### config.mk
export PLATFORM = ihp-sg13g2
export DESIGN_NAME = pipelined_shifter
export DESIGN_NICKNAME = d
export VERILOG_FILES = /design/src/rtl/pipelined_shifter.sv
export SDC_FILE = /design/constraint.sdc
export NUM_CORES = 1
export LEC_CHECK = 0
export BUFFER_PORTS_ARGS = -buffer_cell sg13g2_buf_2
export CAP_MARGIN = 20
export CORE_ASPECT_RATIO = 2
export CORE_UTILIZATION = 54
export CTS_BUF_LIST = sg13g2_buf_8 sg13g2_buf_16
export CTS_CLUSTER_SIZE = 4
export DETAILED_ROUTE_END_ITERATION = 10
export MAX_ROUTING_LAYER = Metal4
export PLACE_DENSITY = 0.82
export SETUP_SLACK_MARGIN = 0.05
export SYNTH_ARGS = -nofsm -noshare
export SYNTH_HDL_FRONTEND = slang
export SYNTH_SLANG_ARGS = --single-unit
### constraint.sdc
create_clock -name clock -period 4 [get_ports clock]
set_input_delay 0.4 -clock clock [delete_from_list [all_inputs] [get_ports clock]]
set_output_delay 0.4 -clock clock [all_outputs]
set_load 0.01 [all_outputs]
### src/rtl/pipelined_shifter.sv
// Fully pipelined barrel shifter (SLL/SRL/SRA/ROR), one power-of-two level per stage with valid/ready.
// Define PIPELINED_SHIFTER_ROTATE_EN to build rotate-right for op 11; otherwise op 11 behaves as SRL.
module pipelined_shifter #(
    parameter int WIDTH = 32,
    parameter int TAG_W = 4,
    localparam int SHW = $clog2(WIDTH)
) (
    input  logic             clock,
    input  logic             reset,
    input  logic             flush,
    input  logic             in_valid,
    output logic             in_ready,
    input  logic [WIDTH-1:0] in_data,
    input  logic [SHW-1:0]   in_shamt,
    input  logic [1:0]       in_op,
    input  logic [TAG_W-1:0] in_tag,
    output logic             out_valid,
    input  logic             out_ready,
    output logic [WIDTH-1:0] out_data,
    output logic [TAG_W-1:0] out_tag
);

    logic             valid_r [SHW];
    logic [WIDTH-1:0] data_r  [SHW];
    logic [SHW-1:0]   shamt_r [SHW];
    logic [1:0]       op_r    [SHW];
    logic [TAG_W-1:0] tag_r   [SHW];
    logic             sign_r  [SHW];

    logic             ready_s     [SHW];
    logic             src_valid_s [SHW];
    logic [WIDTH-1:0] src_data_s  [SHW];
    logic [SHW-1:0]   src_shamt_s [SHW];
    logic [1:0]       src_op_s    [SHW];
    logic [TAG_W-1:0] src_tag_s   [SHW];
    logic             src_sign_s  [SHW];
    logic [WIDTH-1:0] lvl_data_s  [SHW];
    logic             in_ready_s;

    // One shift level of 2**lvl positions, applied only when its shamt bit is set.
    function automatic logic [WIDTH-1:0] shift_level(
        input logic [WIDTH-1:0] d,
        input logic             en,
        input int               lvl,
        input logic [1:0]       op,
        input logic             sign
    );
        int               amt;
        logic [WIDTH-1:0] fill;
        logic [WIDTH-1:0] res;
        amt  = 1 << lvl;
        fill = ~({WIDTH{1'b1}} >> amt);
        if (!en) begin
            res = d;
        end else begin
            case (op)
                2'b00:   res = d << amt;
                2'b01:   res = d >> amt;
                2'b10:   res = (d >> amt) | (sign ? fill : {WIDTH{1'b0}});
`ifdef PIPELINED_SHIFTER_ROTATE_EN
                2'b11:   res = (d >> amt) | (d << (WIDTH - amt));
`else
                2'b11:   res = d >> amt;
`endif
                default: res = d;
            endcase
        end
        return res;
    endfunction

    // Stage k can load when empty or when the stage below it moves on.
    always_comb begin
        logic r;
        r = out_ready;
        for (int k = SHW - 1; k >= 0; k--) begin
            r = r || !valid_r[k];
            ready_s[k] = r;
        end
    end

    assign in_ready_s = ready_s[0] && !flush;

    // Per-stage source selection and the combinational level feeding each register.
    always_comb begin
        src_valid_s[0] = in_valid && in_ready_s;
        src_data_s[0]  = in_data;
        src_shamt_s[0] = in_shamt;
        src_op_s[0]    = in_op;
        src_tag_s[0]   = in_tag;
        src_sign_s[0]  = in_data[WIDTH-1];
        for (int k = 1; k < SHW; k++) begin
            src_valid_s[k] = valid_r[k-1];
            src_data_s[k]  = data_r[k-1];
            src_shamt_s[k] = shamt_r[k-1];
            src_op_s[k]    = op_r[k-1];
            src_tag_s[k]   = tag_r[k-1];
            src_sign_s[k]  = sign_r[k-1];
        end
        for (int k = 0; k < SHW; k++) begin
            lvl_data_s[k] = shift_level(src_data_s[k], src_shamt_s[k][SHW-1-k], SHW - 1 - k,
                                        src_op_s[k], src_sign_s[k]);
        end
    end

    // Pipeline registers: flush drops valids only; payload loads on an accepted transfer.
    always_ff @(posedge clock or posedge reset) begin
        if (reset) begin
            for (int k = 0; k < SHW; k++) begin
                valid_r[k] <= 1'b0;
                data_r[k]  <= {WIDTH{1'b0}};
                shamt_r[k] <= {SHW{1'b0}};
                op_r[k]    <= 2'b00;
                tag_r[k]   <= {TAG_W{1'b0}};
                sign_r[k]  <= 1'b0;
            end
        end else begin
            for (int k = 0; k < SHW; k++) begin
                if (flush) begin
                    valid_r[k] <= 1'b0;
                end else if (ready_s[k]) begin
                    valid_r[k] <= src_valid_s[k];
                end
                if (!flush && ready_s[k] && src_valid_s[k]) begin
                    data_r[k]  <= lvl_data_s[k];
                    shamt_r[k] <= src_shamt_s[k];
                    op_r[k]    <= src_op_s[k];
                    tag_r[k]   <= src_tag_s[k];
                    sign_r[k]  <= src_sign_s[k];
                end
            end
        end
    end

    assign in_ready  = in_ready_s;
    assign out_valid = valid_r[SHW-1];
    assign out_data  = data_r[SHW-1];
    assign out_tag   = tag_r[SHW-1];

endmodule

==> impl_summary.md, run 1 <==
Outcome
The flow ran to the end, and the final reports show no timing, DRC or antenna violations.

Cells and area
The antenna diode count is 0. The top cell types in the final layout, fill and taps aside, are 231 x sg13g2_o21ai_1, 208 x sg13g2_mux2_1, 207 x sg13g2_dfrbpq_1, 135 x sg13g2_buf_1, 104 x sg13g2_nand2_1. The layout-stage area growth over the synthesis result is 16.7%. After the flow finishes, the layout carries non-filler instances totaling 1315.

The most frequent standard cell in the layout excluding fill and tap cells is sg13g2_o21ai_1. The net count reported at finish is 1360. Cells with a size suffix above 1 make up 11.6% of the layout.

Clock network
The cell sitting at the root of the clock tree is a sg13g2_buf_8. The count of hold-fix buffers inserted at cts is 0. Post-CTS timing repair inserted 0 buffers for setup.

The clock-pin slew on the worst setup and hold paths is 0.02 ns. The buffer levels on the longest clock path is 3. The H-tree depth is 3. The clock drives 207 sinks. The number of buffers created by CTS is 61. In this run, post-CTS repair resized a total of 0 instances. TritonCTS built the clock tree. The latest clock arrival within the worst-skew pair is 0.32 ns.

Drt
The routed wire length on Metal3 is 10800 um. The wire length per cell after detailed routing is 25.1 um. The overall routed net length is 33000 um. The Metal4 wirelength from detailed routing is 2850 um. The first-pass detailed-route iteration total is 5. The detail route stage leaves a number of antenna-violating nets equal to 0.

The wire length on Metal2 is 19400 um. Across all layers, the routed design uses 8446 vias. Dividing the detail-routed via count by the number of cells gives 6.42. For this run, design rule violations remaining after detail routing come to 0.

For this block, the initial DRC count from the detailed router was 636.

Yosys
Synthesis produced a netlist with a net count of 1203. In this run the cell area of the synthesized design comes to 20200 um2. The flip-flop and latch count after synthesis is 207. By area the synthesized netlist is led by sg13g2_dfrbpq_1 50%, sg13g2_mux2_1 19%, sg13g2_o21ai_1 10%. Sequential elements use 50.3% of the synthesized area. The fraction of synthesized cell area taken by the top area cell type is 50.3%. Synthesis instantiated 23 different standard cells from the library. The most used flip-flop cell after synthesis is sg13g2_dfrbpq_1. sg13g2_dfrbpq_1 takes more of the synthesized area than any other cell. The post-synthesis instance total is 1155. Each instance of the synthesized netlist takes up on average 17.5 um2. For this run, the number of Yosys warnings is 1.

Pwr
The leakage power figure is 1020 nW. Dividing total power by cell area gives a power density of 355 nW/um2. Cell internal power was estimated by the tool at 6.56 mW. The combinational group share of total power is 17.1%. Net switching is 21.5% of the power. The part of the total power dissipated in the clock network is 35.4%. The analysis attributes to net switching a power of 1.80 mW.

The worst-case IR drop observed on VDD is 0.00464 V. The sequential cell fraction of total power is 47.5%.

Floorplan
86 I/O pins were placed. In this run the standard cell core region covers 36600 um2. The starting utilization of the core area is 55.1%. The tap cell count is 0. The die is 172 um wide. The area enclosed by the die boundary is 52900 um2. In this run the core area contains 71 standard-cell rows. The y dimension of the die is 308 um.

Critical path
The maximum cell stage delay along the critical path is 0.39 ns. The slowest cell on the critical path is sg13g2_a21oi_1. STA classifies the critical path startpoint as a flop. The worst setup path category is flop to flop. The number of buffers and inverters on the critical path is 3. The cell seen most often among critical-path stages is sg13g2_buf_1. In this run the critical register-to-register path is launched from out_valid$_DFFE_PP0P_. The worst-path maximum fanout is 8. STA classifies the critical path endpoint as a flop. The start point of the critical path is out_valid$_DFFE_PP0P_. The critical path goes through nor2b_1 > buf_1 > and3_1 > a21oi_1 > buf_1 > buf_1 > mux2_1. The kind of cell adding the most delay to the critical path is buffers and inverters.

Data on the critical path is required at its endpoint by 4.20 ns. The data arrival time of the critical path is 1.95 ns.

STA
Setup repair after global routing left no endpoint under its margin. In this run the tightest slew margin relative to its limit is 74.5%. The timing-limited maximum frequency is 572 MHz. The max-fanout violation count is 0. The clock period could shrink to 1.75 ns.

At the pin with the least slew margin, the transition time is 0.639 ns. The worst slack on hold paths is 0.231 ns. Of the available clock period, the critical path in the final layout requires 43.7%. The final count of pins violating max slew is 0. In the final timing run, aggregate negative setup slack is 0 ns. Setup violations remaining at the end of the flow were counted as 0. The final hold violation count came to 0.

The clock tree skew after final layout is 0.00632 ns.

Placement
The number of instances in the placed design is 1249. The final weighted congestion in routability-driven placement is 0.633. The quantity of I/O buffers inserted on ports is 85.

The HPWL after detailed placement is 25100 um.

Global routing
The via count of the first global-routing pass is 8034. Global routing finished with a remaining overflow of 0. The combined global-route utilization of all metal layers is 11.5%. The number of antenna violations at the first check in global routing was 0. The global-route wire length before repair is 52700 um. Entering global routing, the biggest net connects 9 pins.

Min path
The launch instance of the worst min-delay path is flush. The path class of the tightest hold or removal check is input pin to flop.

Flow run
The tool flagged a number of max-cap violations equal to 0.
[registers in the layout, summed over array words and instances (netlist names)]
register,cells
shamt_r,10
out_data,32
out_valid,1
op_r,8
sign_r,4
out_tag,4
src_valid_s,4
data_r,128
src_tag_s,16
[worst register-to-register path, stage delays in order (launching register included)]
cell and delay (ns):
sg13g2_dfrbpq_1 0.18, sg13g2_nor2b_1 0.10, sg13g2_buf_1 0.14, sg13g2_and3_1 0.13, sg13g2_a21oi_1 0.39, sg13g2_buf_1 0.27, sg13g2_buf_1 0.22, sg13g2_mux2_1 0.20
[cells in the mapped netlist, types with 5 or more instances]
cell type,n
sg13g2_o21ai_1,231
sg13g2_mux2_1,208
sg13g2_dfrbpq_1,207
sg13g2_nand2_1,104
sg13g2_nor2_1,97
sg13g2_buf_1,78
sg13g2_a21oi_1,48
sg13g2_inv_1,44
sg13g2_buf_2,36
sg13g2_nand3_1,25
sg13g2_nand2b_1,20
sg13g2_a22oi_1,19
sg13g2_buf_8,8
sg13g2_and2_1,7
sg13g2_or2_1,7
sg13g2_buf_4,5
[through the flow]
step / cell area (um2) / util [%] / setup slack [ns] / power, mW
6_report: 23500 / 64.3 / 2.25 / 8.36
5_1_grt: 23500 / 64.3 / 2.09 / 8.67
4_1_cts: 23500 / 64.3 / 2.21 / 8.39
3_5_place_dp: 20800 / 56.8 / 2.00 / 5.40
3_3_place_gp: 20800 / 56.8 / 2.05 / 5.34
2_1_floorplan: 20200 / - / 1.61 / 5.06
[per-layer routing]
| layer | share of wire (%) | vias up | track usage, % |
|---|---|---|---|
| Metal1 | - | 4449 | - |
| Metal2 | 59 | 3634 | 24.1 |
| Metal3 | 33 | 363 | 9.65 |
| Metal4 | 8.6 | 0 | 1.31 |
| Metal5 | 0 | - | - |
[power groups by stage]
stage               logic [mW]  registers, mW  clock network (mW)
finish                    1.43           3.97                2.96
global route              1.57           4.04                3.06
CTS                       1.43           3.98                2.98
detailed placement        1.41           3.99                   0
global placement          1.37           3.97                   0
floorplan                 1.20           3.86                   0
[path summary, 6_finish.rpt]
check | cells after the start | to | slack [ns]
worst min-delay path | 2 | src_valid_s[2]$_DFFE_PP0P_ | 0.23
worst max register to register | 7 | data_r[155]$_DFFE_PP0P_ | 2.25
max in group asynchronous | 7 | shamt_r[10]$_DFFE_PP0P_ | 2.60
worst min register to register | 2 | out_data[23]$_DFFE_PP0P_ | 0.28
min in group asynchronous | 3 | data_r[105]$_DFFE_PP0P_ | 0.46
worst max-delay path | 7 | data_r[155]$_DFFE_PP0P_ | 2.25
[layout make-up]
cell class	instances	area, um2
fillers	1660	13100
clock inverters	1	5.44
repair buffers	221	1760
flip-flops and latches	207	10100
multi-input cells	777	8630
clock buffers	65	2750
inverters	44	241
[logic make-up after synthesis]
family                 after synthesis  share of synthesized area (%)
AO/OA/AOI/OAI                      300                           13.7
AND/OR/NAND/NOR                    269                           10.4
multiplexers                       208                           18.7
flip-flops                         207                           50.3
buffers and inverters              171                           6.91
Note: power is estimated with default switching activity, not from simulation.
==> inputs of run 2 (changes only) <==
ABC_AREA = 1   (was default)
clock period = 1.6 ns   (was 4 ns; I/O delays follow)
==> impl_summary.md, run 2 <==
Outcome
The run finished with clean final reports.

Clock network
The buffer levels on the longest clock path is 3. Clock tree synthesis inserted a total of 61 buffers. After clock tree synthesis, the clock-pin slew on the worst setup and hold paths is 0.02 ns. The clock tree from TritonCTS is done. Clock tree synthesis selected as its root buffer the cell sg13g2_buf_8. The H-tree depth is 3. Clock latency on the worst-skew pair, taken at its later pin, is 0.32 ns.

The TritonCTS sink count is 207.

Pwr
The total power consumption of the routed design is 19.7 mW. Dividing total power by cell area gives a power density of 813 nW/um2. The analysis attributes to cell leakage a power of 967 nW.

The largest voltage drop on the vdd net is 0.0256 V.

Yosys
The post-synthesis cell type count is 22. After synthesis, the cell types taking the most area are sg13g2_dfrbpq_1 50%, sg13g2_a21oi_1 10%, sg13g2_nand2_1 8.0%. The total standard cell area after synthesis is 20100 um2. The sequential area share after synthesis is 50.4%.

Synthesis produced a netlist with a net count of 1446. The fraction of synthesized cell area taken by the top area cell type is 50.4%. Synthesis produced 1398 cells. The warning count from the yosys run is 1.

The flip-flop and latch count after synthesis is 207. Counting instances in the post-synthesis netlist gives the leading cell types as 223 x sg13g2_nand2_1, 221 x sg13g2_a21oi_1, 207 x sg13g2_dfrbpq_1. Each instance of the synthesized netlist takes up on average 14.4 um2. Of all cell types, the one taking the most synthesized area is sg13g2_dfrbpq_1. The most frequent cell after synthesis is sg13g2_nand2_1. Among all flip-flop cells after synthesis, the most frequent one is sg13g2_dfrbpq_1.

Floorplan
In this run the core area contains 71 standard-cell rows. From bottom edge to top edge, the die measures 308 um. The die covers 52900 um2. The number of top-level design ports is 86. For this configuration, the core starts out at a cell density of 55.2%. The design received a total of 0 well taps at floorplan.

The die is 172 um wide. The total area inside the core boundary comes to 36500 um2.

Global routing
Across every metal layer, demand over resource in global routing totals 13.8%. The first global-routing pass estimated 62600 um of wire. The aggregate global routing overflow is 0. The number of antenna violations at the first check in global routing is 0. The via count of the first global-routing pass is 9723.

Entering global routing, the biggest net connects 9 pins.

Cells and area
Leaving out fill and tap cells, the most frequent cell in the layout is sg13g2_nand2_1. From synthesis to final layout, the design area changed by 20.4%. The final layout contains 1676 nets.

The layout has 1646 filler cells. The register with the most flip-flops in the layout has 128 of them. The fraction of final layout cells with drive strength greater than 1 is 11.6%. The repair_antennas step left the layout with diodes totalling 0. The top cell types in the final layout, fill and taps aside, are 223 x sg13g2_nand2_1, 221 x sg13g2_a21oi_1, 207 x sg13g2_dfrbpq_1, 189 x sg13g2_buf_1, 168 x sg13g2_inv_1. The register with the most flip-flops is data_r. The final instance area is 24200 um2.

STA
The final count of pins violating max slew was 0. The final hold violation count was 0. For this run, the top clock speed supported by timing is 667 MHz.

The max-fanout violation count was 0. The clock arrives with 0.0112 ns of skew. The final critical-path required period is 1.50 ns.

Setup violations remaining at the end of the flow were counted as 0. The worst-margin pin slew is 0.430 ns. Setup repair after global routing could not meet its margin everywhere. The sum of negative setup slack is 0 ns. The worst slack on hold paths is 0.0319 ns. Dividing the final minimum period by the clock period gives 93.7%. Measured against its own limit, the worst slew margin works out to 82.8%.

Placement
In this run the tool buffered the top-level ports with 85 buffer cells. At the end of routability-driven placement, the weighted congestion stood at 0.645. The HPWL after detailed placement is 29200 um.

The placed instances occupy a cell area of 21400 um2.

Drt
The detailed router placed 10592 vias in this run. The detailed-route vias per instance is 6.49. Once detail routing completed, the nets flagged for antenna violations numbered 0. Dividing the detail-routed wire length by the instance count gives 24.0 um. The overall routed net length is 39200 um. In the routed design, unresolved DRC markers number 0. After the first detailed-routing iteration, the DRC count stood at 914. The first detailed-routing pass took 5 iterations.

Critical path
The worst register-to-register path begins at out_valid$_DFFE_PP0P_. For the worst setup path, the data arrival time is 1.34 ns. The critical path startpoint category is a flop. The worst setup path category is flop to output port. The worst-path maximum fanout is 8. The data required time of the critical path is 1.44 ns. The slowest cell on the critical path is sg13g2_nand3_1. The setup check on the worst reg-to-reg path leaves a slack of 0.15 ns.

The number of buffers and inverters on the critical path is 2. The type of element capturing the critical path is an output port. The kind of cell adding the most delay to the critical path is simple AND/OR/NAND/NOR gates.

Walking the worst path, the cells encountered are nand3_1 > nor3_2 > a21oi_2 > buf_1 > buf_2. The reg-to-reg critical path endpoint is data_r[136]$_DFFE_PP0P_. The maximum cell stage delay along the critical path is 0.22 ns. Counting cells, the worst reg-to-reg path comes to 8.

Min path
The launch instance of the worst min-delay path is in_tag[2]. The worst hold path passes through 3 cells. The worst min-delay path endpoint is src_tag_s[14]$_DFFE_PP0P_. The tightest min-delay check is of the input pin to flop type.

Flow run
The number of max-capacitance violations reported is 0.
-- run 2: changes by cell type after synthesis, sizes merged, moves of 60 or more --
cell   change
inv      +125
a22oi     +60
a21oi    +175
nand2    +119
mux2     -185
o21ai     -99
-- run 2: worst max-delay path by stage --
stage	start	end	depth (start not counted)
6_report	out_valid$_DFFE_PP0P_	in_ready	5
5_1_grt	out_valid$_DFFE_PP0P_	in_ready	5
4_1_cts	out_valid$_DFFE_PP0P_	in_ready	5
3_5_place_dp	out_ready	shamt_r[20]$_DFFE_PP0P_	10
3_3_place_gp	out_ready	data_r[125]$_DFFE_PP0P_	9
2_1_floorplan	reset	data_r[100]$_DFFE_PP0P_	1
-- run 2: tightest hold or removal path, delay by kind of cell --
kind                   cells  cell delay, ns
AND/OR/NAND/NOR            2            0.09
buffers and inverters      1            0.06
-- run 2: area by class of cell --
type / count / area [um2] / area share [%]
sequential: 207 / 10100 / 41.8
timing repair buffer: 309 / 2580 / 10.7
multi-input combinational: 880 / 7830 / 32.3
clock inverter: 1 / 5.44 / 0.0225
clock buffer: 65 / 2750 / 11.4
inverter: 169 / 927 / 3.82
-- run 2: where the power goes --
part	switching [mW]	internal (mW)
sequential	0.597	8.65
clock	1.96	5.44
combinational	1.91	1.16
-- run 2: logic make-up (layout without fill, tap and decap cells) --
| group | Yosys count | in the layout | share of synthesized area, % |
|---|---|---|---|
| simple gates | 421 | 421 | 16.3 |
| buf+inv | 311 | 544 | 10.8 |
| compound gates | 436 | 436 | 20.4 |
| flops | 207 | 207 | 50.4 |
| mux | 23 | 23 | 2.07 |
-- run 2: per-layer routing --
metal   routed length (um)  track usage [%]  up-vias  share of wire (%)
Metal1                   -                -     5299                  -
Metal4                4880             1.84        0                 12
Metal3               12800             11.2      629                 33
Metal2               21500             28.9     4664                 55
Metal5                   0                -        -                  0
-- run 2: per-stage QoR --
| stage | utilization, % | worst slack [ns] | instances |
|---|---|---|---|
| floorplan | - | 0.323 | 1398 |
| global placement | 58.7 | 0.240 | 1558 |
| detailed placement | 58.7 | 0.193 | 1558 |
| CTS | 66.3 | 0.0936 | 1624 |
| global route | 66.5 | 0.00701 | 1631 |
| finish | 66.5 | 0.101 | 1631 |
-- run 2: what timing repair did --
item,in CTS,in global routing
resized for setup,1,1
hold buffers,0,2
endpoints found under the setup margin,1,32
setup buffers,0,5
hold endpoints to repair,0,2
pin swaps,0,3
==> inputs of run 3 (changes only) <==
SETUP_SLACK_MARGIN = 0.4   (was 0.05)
==> impl_summary.md, run 3 (synthesized netlist as in run 2, its figures left out) <==
Outcome
The run finished with clean final reports.

Floorplan
The die width is 172 um. The count of standard-cell rows is 71. The y dimension of the die is 308 um. Pin placement for this block handled 86 I/O pins. The tap cell count is 0.

The starting utilization of the core area is 55.2%. The area enclosed by the die boundary is 52900 um2. In this run the standard cell core region covers 36500 um2.

Clock network
Counting the buffers created by CTS gives 61. The buffer levels on the longest clock path is 3. The later pin in the worst-skew pair is clocked with a latency of 0.32 ns. Clock-pin slew was measured on the worst setup and hold paths at 0.02 ns. The cell at the root of the clock tree is sg13g2_buf_8. In this run the number of H-tree levels came out at 3. The TritonCTS sink count is 207.

The clock tree from TritonCTS is done.

STA
The final hold violation count came to 0. The max-fanout violation count is 0. The worst slack on hold paths is 0.0383 ns. Based on the critical path, the design can be clocked at up to 685 MHz. Setup violations remaining at the end of the flow were counted as 0. Setup repair after global routing could not meet its margin everywhere. The sum of negative setup slack is 0 ns. After layout, the worst path uses 91.2% of the clock period. The clock tree skew after final layout is 0.0104 ns. The normalized max-slew margin is 86.1%.

The worst-margin pin slew is 0.349 ns. The final count of pins violating max slew is 0. After layout, the minimum clock period comes to 1.46 ns.

Global routing
The number of antenna violations at the first check in global routing is 0. Across every metal layer, demand over resource in global routing totals 14.8%. The total overflow left after global routing is 0. Entering global routing, the biggest net connects 9 pins.

The first global-routing pass estimated 66400 um of wire. The via count of the first global-routing pass is 9945.

Cells and area
The register with the most flip-flops in the layout has 128 of them. The layout-stage area growth over the synthesis result is 36.6%. The repair_antennas step left the layout with diodes totalling 0. Leaving out fill and tap cells, the most frequent cell in the layout is sg13g2_dfrbpq_1. The library cells used most frequently in the layout, excluding fill and tap cells, are 205 x sg13g2_dfrbpq_1, 195 x sg13g2_a21oi_1, 167 x sg13g2_inv_1, 161 x sg13g2_nand2_1, 147 x sg13g2_buf_1. In the final design database the tool counted 1721 nets.

Cells with a size suffix above 1 make up 25.1% of the layout. The register with the most flip-flops is data_r.

Placement
Port buffering added 85 buffers. The final weighted congestion in routability-driven placement is 0.665. The wire-length estimate of the detail-placed layout is 29700 um.

Critical path
The critical path startpoint category is a flop. The critical path in this run is classified as flop to flop. At the worst endpoint, the required time is 1.77 ns. The data arrival time of the critical path is 1.63 ns.

The type of element capturing the critical path is a flop. Of all nets on the critical path, the largest fanout is 7.

Drt
After detailed routing, the Metal3 layer carries 17000 um of wire. After detailed routing, the total wire length is 54300 um. In the routed design, unresolved DRC markers number 0. The final antenna-violating net count is 0. The Metal4 wirelength from detailed routing is 9500 um. The wire length on Metal2 is 27800 um.

Routed signal wires occupy layers up through Metal4. After detailed routing, the average wire length per cell comes to 32.4 um. The first detailed-routing pass ran for 5 iterations. In the routed layout, each cell is associated on average with a via count of 7.29. The detailed router finished its first iteration with 1335 violations. Across all layers, the routed design uses 12220 vias.

Flow run
The number of max-capacitance violations reported is 0.

Pwr
After layout, the design draws a total of 20.8 mW. The analysis attributes to cell leakage a power of 883 nW. The power density relative to cell area is 756 nW/um2. The largest voltage drop on the vdd net is 0.0126 V.

Min path
The min-delay analysis places its worst path in the category input pin to flop.
==> run 3: critical path: stages, from the launching register on <==
cell	delay, ns
sg13g2_dfrbpq_2	0.19
sg13g2_nand3_1	0.12
sg13g2_buf_1	0.12
sg13g2_buf_1	0.07
sg13g2_buf_1	0.07
sg13g2_buf_2	0.08
sg13g2_buf_8	0.07
sg13g2_nand2_2	0.05
sg13g2_buf_8	0.11
sg13g2_buf_8	0.09
sg13g2_buf_16	0.07
sg13g2_buf_2	0.09
sg13g2_a21oi_2	0.04
sg13g2_a22oi_1	0.14
==> run 3: worst paths after layout <==
kind	start	to	slack (ns)	cells past startpoint
worst max register to register	out_valid$_DFFE_PP0P_	data_r[32]$_DFFE_PP0P_	0.14	13
max in group asynchronous	reset	src_tag_s[14]$_DFFE_PP0P_	0.85	5
worst max-delay path	out_valid$_DFFE_PP0P_	data_r[32]$_DFFE_PP0P_	0.14	13
worst min register to register	data_r[130]$_DFFE_PP0P_	data_r[130]$_DFFE_PP0P_	0.29	2
worst min-delay path	in_shamt[1]	shamt_r[21]$_DFFE_PP0P_	0.04	3
min in group asynchronous	reset	data_r[111]$_DFFE_PP0P_	0.17	3
==> run 3: layout make-up <==
type | instances | area, um2
Clock buffer | 65 | 2750
Sequential cell | 207 | 10100
Timing Repair Buffer | 354 | 5170
Multi-Input combinational cell | 880 | 8500
Clock inverter | 1 | 5.44
Fill cell | 1260 | 8950
Inverter | 169 | 936
==> run 3: layer usage <==
layer | up-vias | GRT usage, %
Metal2 | 5673 | 31.9
Metal4 | 0 | 2.16
Metal3 | 1160 | 11.3
Metal5 | - | -
Metal1 | 5387 | -
==> run 3: per-stage QoR <==
stage                     std cells  setup slack, ns  utilization [%]  area [um2]
after detailed placement       1556            0.173             58.8       21400
after global routing           1676           0.0906             75.5       27500
after CTS                      1650            0.268             68.4       24900
final                          1676            0.140             75.5       27500
after global placement         1555            0.266             58.8       21400
after floorplan                1398            0.571                -       20200
==> run 3: timing repair <==
item,in CTS,in global routing
cloned,0,0
pin swaps,20,30
endpoints found under the setup margin,114,174
hold buffers,3,1
resized for setup,86,275
setup buffers,25,25
hold endpoints to repair,3,1
==> run 3: power breakdown <==
group	internal [mW]	total (mW)	switching (mW)
clock network	5.44	7.52	2.07
logic	1.46	3.91	2.44
registers	8.65	9.38	0.731
total	15.6	20.8	5.25
